### src/rtl/pwm_duty_sequencer_pkg.sv
// Shared constants, state encoding and helpers for the PWM duty sequencer.
package pwm_pkg;

  localparam int DUTY_W     = 4;
  localparam int DUTY_MAX   = 10;
  localparam int DUTY_RESET = 5;

  typedef enum logic {
    IDLE = 1'b0,
    RAMP = 1'b1
  } seq_state_t;

  function automatic logic [DUTY_W-1:0] clamp_duty(input logic [DUTY_W-1:0] code);
    return (code > DUTY_W'(DUTY_MAX)) ? DUTY_W'(DUTY_MAX) : code;
  endfunction

endpackage

### src/rtl/pwm_duty_sequencer_debounce.sv
// Push-button conditioner: 2-flop synchronizer, stable-count debounce and
// a single-cycle press pulse on the accepted 0->1 transition.
module btn_debounce
  import pwm_pkg::*;
#(
  parameter int DEBOUNCE_CYC = 16
) (
  input  logic clk,
  input  logic rst_n,
  input  logic btn,
  output logic press
);

  localparam int CNT_W = $clog2(DEBOUNCE_CYC);

  logic             sync_p0;
  logic             sync_p1;
  logic             level;
  logic [CNT_W-1:0] cnt;
  logic             flip;

  assign flip = (sync_p1 != level) && (cnt == CNT_W'(DEBOUNCE_CYC - 1));

  always_ff @(posedge clk) begin
    if (!rst_n) begin
      sync_p0 <= 1'b0;
      sync_p1 <= 1'b0;
      level   <= 1'b0;
      cnt     <= '0;
      press   <= 1'b0;
    end else begin
      sync_p0 <= btn;
      sync_p1 <= sync_p0;
      press   <= flip && sync_p1;
      // Any cycle where the synced input agrees with the level restarts the count.
      if (sync_p1 != level) begin
        if (flip) begin
          level <= sync_p1;
          cnt   <= '0;
        end else begin
          cnt <= cnt + 1'b1;
        end
      end else begin
        cnt <= '0;
      end
    end
  end

endmodule

### src/rtl/pwm_duty_sequencer.sv
// Duty-code sequencer for the PWM core: manual inc/dec or automatic ramp,
// with every change committed to the core only on a PWM period boundary.
module pwm_duty_sequencer
  import pwm_pkg::*;
#(
  parameter int DEBOUNCE_CYC = 16,
  parameter int RAMP_DIV     = 8
) (
  input  logic              clk,
  input  logic              rst_n,
  input  logic              btn_inc,
  input  logic              btn_dec,
  input  logic              ramp_en,
  input  logic [DUTY_W-1:0] ramp_target,
  input  logic              period_end,
  output logic [DUTY_W-1:0] duty_o,
  output logic              duty_load,
  output logic              busy,
  output logic              ramp_done,
  output logic              at_max,
  output logic              at_min
);

  localparam int                CNT_W    = (RAMP_DIV > 1) ? $clog2(RAMP_DIV) : 1;
  localparam logic [DUTY_W-1:0] MAX_CODE = DUTY_W'(DUTY_MAX);
  localparam logic [DUTY_W-1:0] RST_CODE = DUTY_W'(DUTY_RESET);

  logic inc_press;
  logic dec_press;

  btn_debounce #(.DEBOUNCE_CYC(DEBOUNCE_CYC)) u_deb_inc (
    .clk  (clk),
    .rst_n(rst_n),
    .btn  (btn_inc),
    .press(inc_press)
  );

  btn_debounce #(.DEBOUNCE_CYC(DEBOUNCE_CYC)) u_deb_dec (
    .clk  (clk),
    .rst_n(rst_n),
    .btn  (btn_dec),
    .press(dec_press)
  );

  seq_state_t        state, state_nxt;
  logic [DUTY_W-1:0] duty_pend, pend_nxt;
  logic [DUTY_W-1:0] duty_nxt;
  logic              load_nxt;
  logic              done_nxt;
  logic [CNT_W-1:0]  ramp_cnt, cnt_nxt;
  logic              done_hold, hold_nxt;
  logic [DUTY_W-1:0] done_tgt, htgt_nxt;
  logic [DUTY_W-1:0] tgt;

  assign tgt = clamp_duty(ramp_target);

  always_comb begin
    state_nxt = state;
    pend_nxt  = duty_pend;
    duty_nxt  = duty_o;
    load_nxt  = 1'b0;
    done_nxt  = 1'b0;
    cnt_nxt   = ramp_cnt;
    hold_nxt  = done_hold;
    htgt_nxt  = done_tgt;

    if (period_end && (duty_pend != duty_o)) begin
      duty_nxt = duty_pend;
      load_nxt = 1'b1;
    end

    unique case (state)
      IDLE: begin
        if (ramp_en) begin
          state_nxt = RAMP;
          cnt_nxt   = '0;
        end else begin
          hold_nxt = 1'b0;
          if (inc_press && !dec_press && (duty_pend != MAX_CODE))
            pend_nxt = duty_pend + 1'b1;
          else if (dec_press && !inc_press && (duty_pend != '0))
            pend_nxt = duty_pend - 1'b1;
        end
      end
      RAMP: begin
        // done_hold remembers a completed target so a held ramp_en idles quietly.
        if (done_hold && (tgt != done_tgt))
          hold_nxt = 1'b0;
        if (!ramp_en) begin
          state_nxt = IDLE;
        end else if ((duty_o == duty_pend) && (duty_pend == tgt) &&
                     !(done_hold && (done_tgt == tgt))) begin
          state_nxt = IDLE;
          done_nxt  = 1'b1;
          hold_nxt  = 1'b1;
          htgt_nxt  = tgt;
        end else if (period_end) begin
          if (ramp_cnt == CNT_W'(RAMP_DIV - 1)) begin
            cnt_nxt = '0;
            if (duty_pend < tgt)
              pend_nxt = duty_pend + 1'b1;
            else if (duty_pend > tgt)
              pend_nxt = duty_pend - 1'b1;
          end else begin
            cnt_nxt = ramp_cnt + 1'b1;
          end
        end
      end
    endcase
  end

  always_ff @(posedge clk) begin
    if (!rst_n) begin
      state     <= IDLE;
      duty_pend <= RST_CODE;
      duty_o    <= RST_CODE;
      duty_load <= 1'b0;
      ramp_done <= 1'b0;
      ramp_cnt  <= '0;
      done_hold <= 1'b0;
      done_tgt  <= '0;
      busy      <= 1'b0;
      at_max    <= 1'b0;
      at_min    <= 1'b0;
    end else begin
      state     <= state_nxt;
      duty_pend <= pend_nxt;
      duty_o    <= duty_nxt;
      duty_load <= load_nxt;
      ramp_done <= done_nxt;
      ramp_cnt  <= cnt_nxt;
      done_hold <= hold_nxt;
      done_tgt  <= htgt_nxt;
      busy      <= (state_nxt != IDLE) || (pend_nxt != duty_nxt);
      at_max    <= (duty_nxt == MAX_CODE);
      at_min    <= (duty_nxt == '0);
    end
  end

endmodule
### config.mk
export PLATFORM = ihp-sg13g2
export DESIGN_NAME = pwm_duty_sequencer
export DESIGN_NICKNAME = d
export VERILOG_FILES = /design/src/rtl/pwm_duty_sequencer_pkg.sv /design/src/rtl/pwm_duty_sequencer_debounce.sv /design/src/rtl/pwm_duty_sequencer.sv
export SDC_FILE = /design/constraint.sdc
export NUM_CORES = 1
export LEC_CHECK = 0
export BUFFER_PORTS_ARGS = -buffer_cell sg13g2_buf_2
export CORE_MARGIN = 20
export CORE_UTILIZATION = 50
export CTS_CLUSTER_SIZE = 7
export DETAILED_ROUTE_END_ITERATION = 10
export MAX_ROUTING_LAYER = Metal4
export PLACE_DENSITY = 0.67
export SLEW_MARGIN = 40
export SYNTH_ARGS = -nofsm -noshare
export SYNTH_HDL_FRONTEND = slang
export SYNTH_SLANG_ARGS = --single-unit
### constraint.sdc
create_clock -name clk -period 1.6 [get_ports clk]
set_input_delay 0.16 -clock clk [delete_from_list [all_inputs] [get_ports clk]]
set_output_delay 0.16 -clock clk [all_outputs]
set_load 0.05 [all_outputs]
==> impl_metrics.json, run 1 <==
{
  "final_max_slew_viol_count": 0,
  "cts_buffer_depth": 2,
  "nNetsFinal": 378,
  "numCtsBuffers": 9,
  "finalSetupViolations": 0,
  "syn-cell-area_mm2": 0.00427,
  "cellPowerDensity_mw_per_mm2": 362,
  "initial_utilization": 0.533,
  "clk_latency_ns": 0.22,
  "fin_crit_sh": 0.962,
  "clkTransAtPathRegs_ns": 0.04,
  "dr.pass1.iters": 4,
  "ys_warn_count": 1,
  "critPathMaxFanout": 7,
  "worst_pin_slew_ns": 0.252,
  "vias": 2042,
  "die_area_mm2": 0.0175,
  "synthTopCellsByArea": "dfrbpq_1, xor2_1, nor2_1, nand2_1, a21oi_1",
  "min_period_ns": 1.54,
  "max_freq_mhz": 650,
  "worstPathRequired_ns": 1.71,
  "hold_slack_ns": 0.0861,
  "dp_hpwl_um": 5730,
  "diodes": 0,
  "status": "completed",
  "coreArea_mm2": 0.00801,
  "postRouteAntennaNets": 0,
  "drtIter0Drc": 93,
  "viasPerCell": 5.55,
  "slew_headroom": 0.900,
  "taps": 0,
  "antenna_found_initial": 0,
  "place_congestion": 0.577,
  "cp.arrival_ns": 1.65,
  "synth_top_area_frac": 0.436,
  "synth_seq_cells": 38,
  "grt-ovfl-total": 0,
  "htreeDepth": 3,
  "netlist-cell-type-count": 33,
  "rows": 23,
  "hold_path.class": "primary input to flop",
  "fp.dieH_um": 132,
  "worstHoldPathCells": 2,
  "maxCapViolations": 0,
  "io_pins": 19,
  "portBuffers": 18,
  "grt_pass1_wl_um": 11900,
  "irDropWorstVdd_uv": 4940,
  "post_route_cells_drive_above_1_share": 0.120,
  "cts_root_buf": "buf_4",
  "worst_setup_path_end_kind": "flop",
  "syn_inst": 279,
  "routed_wl_um": 7310,
  "p_leak_nw": 201,
  "routedWlPerCell_um": 19.9,
  "synth_top_area_cell": "dfrbpq_1",
  "syn2layout_area_growth_pct": 17.2,
  "dieWidth_um": 132,
  "post-route-drc-count": 0,
  "cts_tree": "built",
  "rsz0062_at_grt": "yes",
  "grt_max_degree": 9,
  "rrSetupSlack_ns": 0.06,
  "start_kind": "flop",
  "yosysSeqAreaShare": 0.436,
  "reg2regPathDepth": 9,
  "crit_type": "flop to flop",
  "syn_area_per_cell_um2": 15.3,
  "grt.total_usage": 0.0838,
  "fin_skew_ns": 0.00361,
  "grt_pass1_vias": 2020,
  "cts.sink_count": 38,
  "cts_hold_buf": 0,
  "drv_fanout": 0,
  "finalPower_mw": 1.81,
  "hold_viol_final": 0
}
## cell families (layout without fill, tap and decap cells)
logic type	after synthesis	in the layout	share of synthesized area
buffers and inverters	31	83	0.0616
DFF	38	38	0.436
AOI/OAI and AO/OA	46	46	0.113
muxes	6	6	0.0255
other	1	38	0.00170
xor gates and xnor gates	21	21	0.0714
and+or+nand+nor	136	136	0.291
## registers in the layout, summed over array words and instances (netlist names), 3 cells and up
register	cells
done_tgt	4
duty_o	4
duty_pend	4
u_deb_dec.cnt	4
u_deb_inc.cnt	4
ramp_cnt	3
## final timing paths
check | start | endpoint
worst max register to register | duty_pend[1] | busy
worst min-delay path | btn_inc | u_deb_inc.sync_p0
worst max-delay path | duty_pend[1] | busy
worst min register to register | u_deb_inc.sync_p0 | u_deb_inc.sync_p1
## metal layers
metal	wire length (µm)	global-route usage	vias up
Metal5	0	-	-
Metal4	129	0	0
Metal3	2860	0.0845	31
Metal2	4320	0.167	883
Metal1	-	-	1128
## through the flow
step	area [µm²]	TNS, ns	cells	worst slack, ns	util
CTS	4990	0	368	0.0253	0.623
global route	5010	-0.00230	368	-0.00230	0.625
global placement	4850	0	357	0.0476	0.605
finish	5010	0	368	0.0613	0.625
floorplan	4540	0	316	0.147	-
detailed placement	4850	0	357	0.0271	0.605
## cell usage in the layout (no fill, tap or decap)
cell type / instances
inv_1: 16
a21oi_1: 15
and3_1: 1
or4_1: 5
nand2_1: 24
dfrbpq_1: 36
o21ai_1: 15
and4_1: 1
tiehi: 38
xnor2_1: 7
and3_2: 1
nand2_2: 1
nand3_1: 9
mux2_1: 6
or3_1: 3
buf_2: 23
buf_8: 2
buf_1: 32
nor2_1: 27
a21o_1: 4
a221oi_1: 6
xor2_1: 14
nor2b_1: 6
a22oi_1: 2
and2_1: 14
nand4_1: 9
a21oi_2: 4
nor3_1: 10
dfrbpq_2: 2
or2_1: 6
nor4_1: 6
buf_4: 10
nand3b_1: 4
nand2b_2: 1
nand2b_1: 8
## layout make-up
type | instances | area (µm²)
Multi-Input combinational cell | 209 | 2140
Timing Repair Buffer | 58 | 503
Tie cell | 38 | 276
Fill cell | 461 | 3010
Sequential cell | 38 | 1870
Clock inverter | 2 | 10.9
Clock buffer | 9 | 131
Inverter | 14 | 76.2
## cell usage after synthesis
cell and instances:
dfrbpq_1 38, nor2_1 27, nand2_1 24, a21oi_1 16, o21ai_1 15, and2_1 14
inv_1 14, xor2_1 14, buf_1 10, nor3_1 10, nand3_1 9, nand4_1 9
nand2b_1 8, xnor2_1 7, a221oi_1 6, mux2_1 6, nor2b_1 6, nor4_1 6
or2_1 6, buf_2 5, or4_1 5, a21o_1 4, nand3b_1 4, a21oi_2 3
or3_1 3, a22oi_1 2, and3_1 2, and4_1 1, buf_16 1, buf_8 1
nand2_2 1, nand2b_2 1, tiehi 1
## where the power goes
| group | internal, mW | switching, mW |
|---|---|---|
| Sequential | 1.28 | 0.00646 |
| Combinational | 0.0372 | 0.0665 |
| Clock | 0.210 | 0.209 |
| Total | 1.53 | 0.282 |
## worst max-delay path: stages, from the launching register on
cell,delay (ns)
dfrbpq_1,0.25
nand2b_1,0.10
nand4_1,0.12
a221oi_1,0.20
buf_2,0.16
or4_1,0.11
nand4_1,0.16
mux2_1,0.18
a21oi_2,0.09
a21oi_2,0.07
## timing repair
item,in CTS,in global routing
setup endpoints to repair,0,10
resized for setup,0,8
setup buffers,0,0
hold endpoints to repair,0,0
No activity file was read; power rests on OpenSTA's default activity.
==> run 2: changes to the inputs <==
Settings changed: ABC_AREA from default to 1, BUFFER_PORTS_ARGS -buffer_cell sg13g2_buf_2 to default, CORE_UTILIZATION 50 to 40, DONT_BUFFER_PORTS from default to 1, PLACE_DENSITY 0.67 to 0.53.
==> impl_metrics.json, run 2 <==
{
  "grt_pass1_wl_um": 10900,
  "irDropWorstVdd_uv": 3780,
  "p_leak_nw": 313,
  "place_congestion": 0.577,
  "numCtsBuffers": 9,
  "maxCapViolations": 0,
  "cellPowerDensity_mw_per_mm2": 408,
  "finalSetupViolations": 0,
  "regArea_mm2": 0.00187,
  "start_kind": "flop",
  "hold_viol_final": 0,
  "vias": 1860,
  "status": "completed",
  "cts_root_buf": "buf_4",
  "setup_tns_ns": 0,
  "antenna_found_initial": 0,
  "die_area_mm2": 0.0197,
  "htreeDepth": 3,
  "syn_inst": 292,
  "worstPathRequired_ns": 1.71,
  "route.metal4.wl_um": 145,
  "synth_top_area_frac": 0.463,
  "ys_warn_count": 1,
  "synth_ff_type": "dfrbpq_1",
  "cp.arrival_ns": 1.59,
  "rows": 25,
  "dieWidth_um": 140,
  "min_from": "rst_n",
  "drv_fanout": 0,
  "timing.rr.end": "busy",
  "wl_metal2_um": 3570,
  "syn_area_per_cell_um2": 13.8,
  "grt-ovfl-total": 0,
  "metal3_length_um": 3080,
  "min_period_ns": 1.48,
  "crit_type": "flop to flop",
  "grt_max_degree": 17,
  "synth_seq_cells": 38,
  "post_route_cells_drive_above_1_share": 0.0960,
  "worst_setup_path_end_kind": "flop",
  "portBuffers": 0,
  "synthTopCellsByArea": "dfrbpq_1, nand2_1, nor2_1, inv_1, a21oi_1",
  "place_area_mm2": 0.00431,
  "grt.total_usage": 0.0702,
  "finalPower_mw": 1.86,
  "worst_pin_slew_ns": 0.249,
  "clkTransAtPathRegs_ns": 0.05,
  "rr_startpoint": "duty_pend[2]",
  "taps": 0,
  "slew_headroom": 0.901,
  "layout_commonest_cell": "nand2_1",
  "fin_skew_ns": 0.00670,
  "synthTopCellsByCount": "nand2_1, inv_1, dfrbpq_1",
  "drtIter0Drc": 67,
  "multiInputGateArea_mm2": 0.00184,
  "grt_pass1_vias": 1867,
  "routedWlPerCell_um": 19.2,
  "postRouteAntennaNets": 0,
  "clk_latency_ns": 0.23,
  "yosysSeqAreaShare": 0.463,
  "mostFrequentLayoutCells": "nand2_1, inv_1, tiehi, dfrbpq_1, nor2_1",
  "routed_wl_um": 6800,
  "synthMostInstantiatedCell": "nand2_1",
  "io_pins": 19,
  "post-route-drc-count": 0,
  "num-fill-cells": 596,
  "reg2regPathDepth": 17,
  "cts.sink_count": 38,
  "critPathMaxFanout": 6,
  "dp_hpwl_um": 5210,
  "max_freq_mhz": 677,
  "syn-cell-area_mm2": 0.00402,
  "min_to": "u_deb_dec.sync_p0",
  "hold_path.class": "primary input to flop",
  "viasPerCell": 5.25,
  "worstHoldPathCells": 2,
  "cts_tree": "built",
  "syn2layout_area_growth_pct": 13.3,
  "fin_area_mm2": 0.00456,
  "coreArea_mm2": 0.00943,
  "dr.pass1.iters": 4,
  "postCtsSetupBuffers": 0,
  "rrSetupSlack_ns": 0.12,
  "netlist-cell-type-count": 27,
  "cts_buffer_depth": 2,
  "final_max_slew_viol_count": 0,
  "initial_utilization": 0.427,
  "nNetsFinal": 364,
  "rsz0062_at_grt": "no",
  "fp.dieH_um": 140,
  "synth_top_area_cell": "dfrbpq_1",
  "fin_crit_sh": 0.923,
  "diodes": 0
}
[run 2: cell count changes in the layout (fill, tap and decap cells not counted), moves of 9 or more]
cell | previous run | this run
inv_1 | 16 | 43
nand2_2 | 1 | 10
and2_1 | 14 | 1
buf_1 | 32 | 13
buf_2 | 23 | 1
nand2_1 | 24 | 59
xor2_1 | 14 | 2
[run 2: power by group]
part           internal [mW]  switching [mW]
combinational         0.0421          0.0768
clock                  0.210           0.221
sequential              1.29          0.0159
[run 2: routing by layer]
layer | global-route usage | part of all wire | vias up
Metal5 | - | 0 | -
Metal4 | 0 | 0.021 | 0
Metal3 | 0.0833 | 0.45 | 29
Metal2 | 0.123 | 0.53 | 796
Metal1 | - | - | 1035
[run 2: how the worst max path moves through the flow]
stage,startpoint,cells past startpoint,to
after global routing,duty_pend[2],17,busy
after floorplan,duty_pend[3],17,busy
after global placement,ramp_target[3],18,busy
final,duty_pend[2],17,busy
after CTS,duty_pend[2],17,busy
after detailed placement,duty_pend[2],17,busy
[run 2: cell type report]
cell class | count | area share
multi-input combinational | 204 | 0.403
timing repair buffer | 19 | 0.0406
sequential | 38 | 0.409
clock buffer | 9 | 0.0286
inverter | 44 | 0.0561
clock inverter | 2 | 0.00239
tie | 38 | 0.0605
[run 2: cells by family (layout without fill, tap and decap cells)]
family	Yosys count	in the layout	synth area share
buffers and inverters	49	74	0.0839
other	1	38	0.00180
xor gates and xnor gates	14	14	0.0505
AOI/OAI and AO/OA	42	42	0.0974
DFF	38	38	0.463
and+or+nand+nor	148	148	0.304
[run 2: what timing repair did]
item / in CTS / in global routing
hold buffers: 1 / 4
endpoints found under the setup margin: 0 / 4
resized for setup: 0 / 6
endpoints found under the hold margin: 2 / 4
[run 2: worst max-delay path: stages, from the launching register on]
cell,delay [ns]
dfrbpq_2,0.25
inv_8,0.04
nand2_1,0.04
nand2_1,0.06
nor2_2,0.06
nand2_1,0.06
nor2b_1,0.10
nand2_2,0.12
nand2_1,0.10
nand2_2,0.07
xnor2_1,0.10
nor2_1,0.06
nor2_2,0.07
nand2_2,0.06
nor2b_2,0.05
nand2_2,0.05
nor2_2,0.05
nor2b_1,0.03
[run 2: per-stage QoR]
step / setup WS (ns) / hold slack [ns] / instances / util
after floorplan: 0.199 / 0.241 / 329 / -
after global placement: 0.0990 / 0.242 / 338 / 0.457
after detailed placement: 0.0900 / 0.242 / 338 / 0.457
after CTS: 0.0642 / 0.00139 / 350 / 0.474
after global routing: 0.00117 / 0.00447 / 354 / 0.483
final: 0.123 / 0.0116 / 354 / 0.483
==> run 3: changes to the inputs <==
Settings changed: SETUP_SLACK_MARGIN from default to 0.3.
==> impl_metrics.json, run 3 (synthesis gave the netlist of run 2 again) <==
{
  "status": "completed",
  "grt_pass1_wl_um": 11500,
  "post-route-drc-count": 0,
  "place_area_mm2": 0.00430,
  "initial_utilization": 0.427,
  "cellPowerDensity_mw_per_mm2": 391,
  "cts.sink_count": 38,
  "clkTransAtPathRegs_ns": 0.05,
  "fp.dieH_um": 140,
  "critPathMaxFanout": 4,
  "fin_area_mm2": 0.00493,
  "drtIter0Drc": 109,
  "antenna_found_initial": 0,
  "viasPerCell": 5.08,
  "critPathMaxStageDelay_ns": 0.21,
  "grt.total_usage": 0.0736,
  "nNetsFinal": 390,
  "finalSetupViolations": 0,
  "metal3_length_um": 3160,
  "dieWidth_um": 140,
  "maxCapViolations": 0,
  "cts_buffer_depth": 2,
  "coreArea_mm2": 0.00943,
  "post_route_cells_drive_above_1_share": 0.184,
  "rows": 25,
  "grt_pass1_vias": 1974,
  "taps": 0,
  "crit_top_cell": "nand2_2",
  "routed_wl_um": 7210,
  "route.metal4.wl_um": 141,
  "max_freq_mhz": 689,
  "mostFrequentLayoutCells": "nand2_1, inv_1, tiehi, buf_1, dfrbpq_1",
  "critPathSlowestCell": "dfrbpq_2",
  "worst_setup_path_end_kind": "flop",
  "slew_headroom": 0.902,
  "diodes": 0,
  "dr.pass1.iters": 4,
  "cp.arrival_ns": 1.58,
  "hold_path.class": "primary input to flop",
  "min_period_ns": 1.45,
  "cts_root_buf": "buf_4",
  "die_area_mm2": 0.0197,
  "worst_pin_slew_ns": 0.245,
  "cts_tree": "built",
  "htreeDepth": 3,
  "numCtsBuffers": 9,
  "dp_hpwl_um": 5120,
  "syn2layout_area_growth_pct": 22.5,
  "routedWlPerCell_um": 18.7,
  "drv_fanout": 0,
  "num-fill-cells": 556,
  "path_cells": "buf_2, nand2_2, nand2_2, nor2_2, buf_1, nand2_2, nand2_2, buf_2, nor2b_1, nor2_1, nand2_1, nand2_2, nand2_1, nand2_1, nor2b_2, nand2_2, nor2_2, nor2b_1",
  "clk_latency_ns": 0.23,
  "vias": 1957,
  "finalPower_mw": 1.93,
  "worstPathRequired_ns": 1.72,
  "setup_tns_ns": 0,
  "cp_num_buf_inv": 3,
  "wl_metal2_um": 3910,
  "layout_commonest_cell": "nand2_1",
  "cpLargestDelayFamily": "simple AND/OR/NAND/NOR gates",
  "start_kind": "flop",
  "place_congestion": 0.580,
  "portBuffers": 0,
  "io_pins": 19,
  "grt_max_degree": 17,
  "irDropWorstVdd_uv": 4850,
  "crit_type": "flop to flop",
  "hold_viol_final": 0,
  "fin_crit_sh": 0.907,
  "place_inst": 335,
  "rsz0062_at_grt": "yes",
  "grt-ovfl-total": 0,
  "fin_skew_ns": 0.00708,
  "dpl_worst_slack_ns": 0.0508,
  "setup_ws_ns": 0.149,
  "final_max_slew_viol_count": 0,
  "p_leak_nw": 300,
  "final-instance-count-excl-fill": 385,
  "postRouteAntennaNets": 0
}
run 3: worst reg2reg max path: stages (launching register included):
cell and delay (ns):
dfrbpq_2 0.21, buf_2 0.09, nand2_2 0.03, nand2_2 0.05, nor2_2 0.08, buf_1 0.09
nand2_2 0.05, nand2_2 0.06, buf_2 0.10, nor2b_1 0.04, nor2_1 0.07, nand2_1 0.08
nand2_2 0.06, nand2_1 0.05, nand2_1 0.04, nor2b_2 0.11, nand2_2 0.05, nor2_2 0.04
nor2b_1 0.03
run 3: path summary, 6_finish.rpt:
kind                                     endpoint               from  depth (start not counted)  slack (ns)
worst max register to register               busy       duty_pend[3]                         18        0.15
worst min-delay path            u_deb_inc.sync_p1              rst_n                          2        0.01
worst min register to register  u_deb_inc.sync_p1  u_deb_inc.sync_p0                          2        0.26
worst max-delay path                         busy       duty_pend[3]                         18        0.15
run 3: timing repair:
item / in CTS / in global routing
pin swaps: 17 / 9
hold buffers: 3 / 3
setup buffers: 20 / 8
hold endpoints to repair: 3 / 5
setup endpoints to repair: 11 / 14
gates resized for setup: 25 / 15
run 3: where the power goes:
group / internal (mW) / total [mW] / switching [mW]
Sequential: 1.29 / 1.31 / 0.0161
Combinational: 0.0529 / 0.137 / 0.0839
Clock: 0.245 / 0.479 / 0.234
Total: 1.59 / 1.93 / 0.334
run 3: cell type report:
cell class | instances | area (µm²) | area share
clock buffers | 14 | 167 | 0.0338
clock inverters | 2 | 10.9 | 0.00221
inverters | 44 | 269 | 0.0545
multi-input cells | 204 | 1920 | 0.390
flip-flops and latches | 38 | 1880 | 0.380
tie cells | 38 | 276 | 0.0559
repair buffers | 45 | 410 | 0.0831
run 3: per-layer routing:
layer   vias up  global-route usage  part of all wire
Metal1     1101                   -                 -
Metal2      830               0.127              0.54
Metal3       26              0.0891              0.44
Metal4        0                   0             0.020
Metal5        -                   -                 0
run 3: through the flow:
step,hold slack [ns],util
2_1_floorplan,0.241,-
3_5_place_dp,0.246,0.456
5_1_grt,-0.00515,0.523
6_report,0.0124,0.523
4_1_cts,0.00209,0.506
3_3_place_gp,0.245,0.456
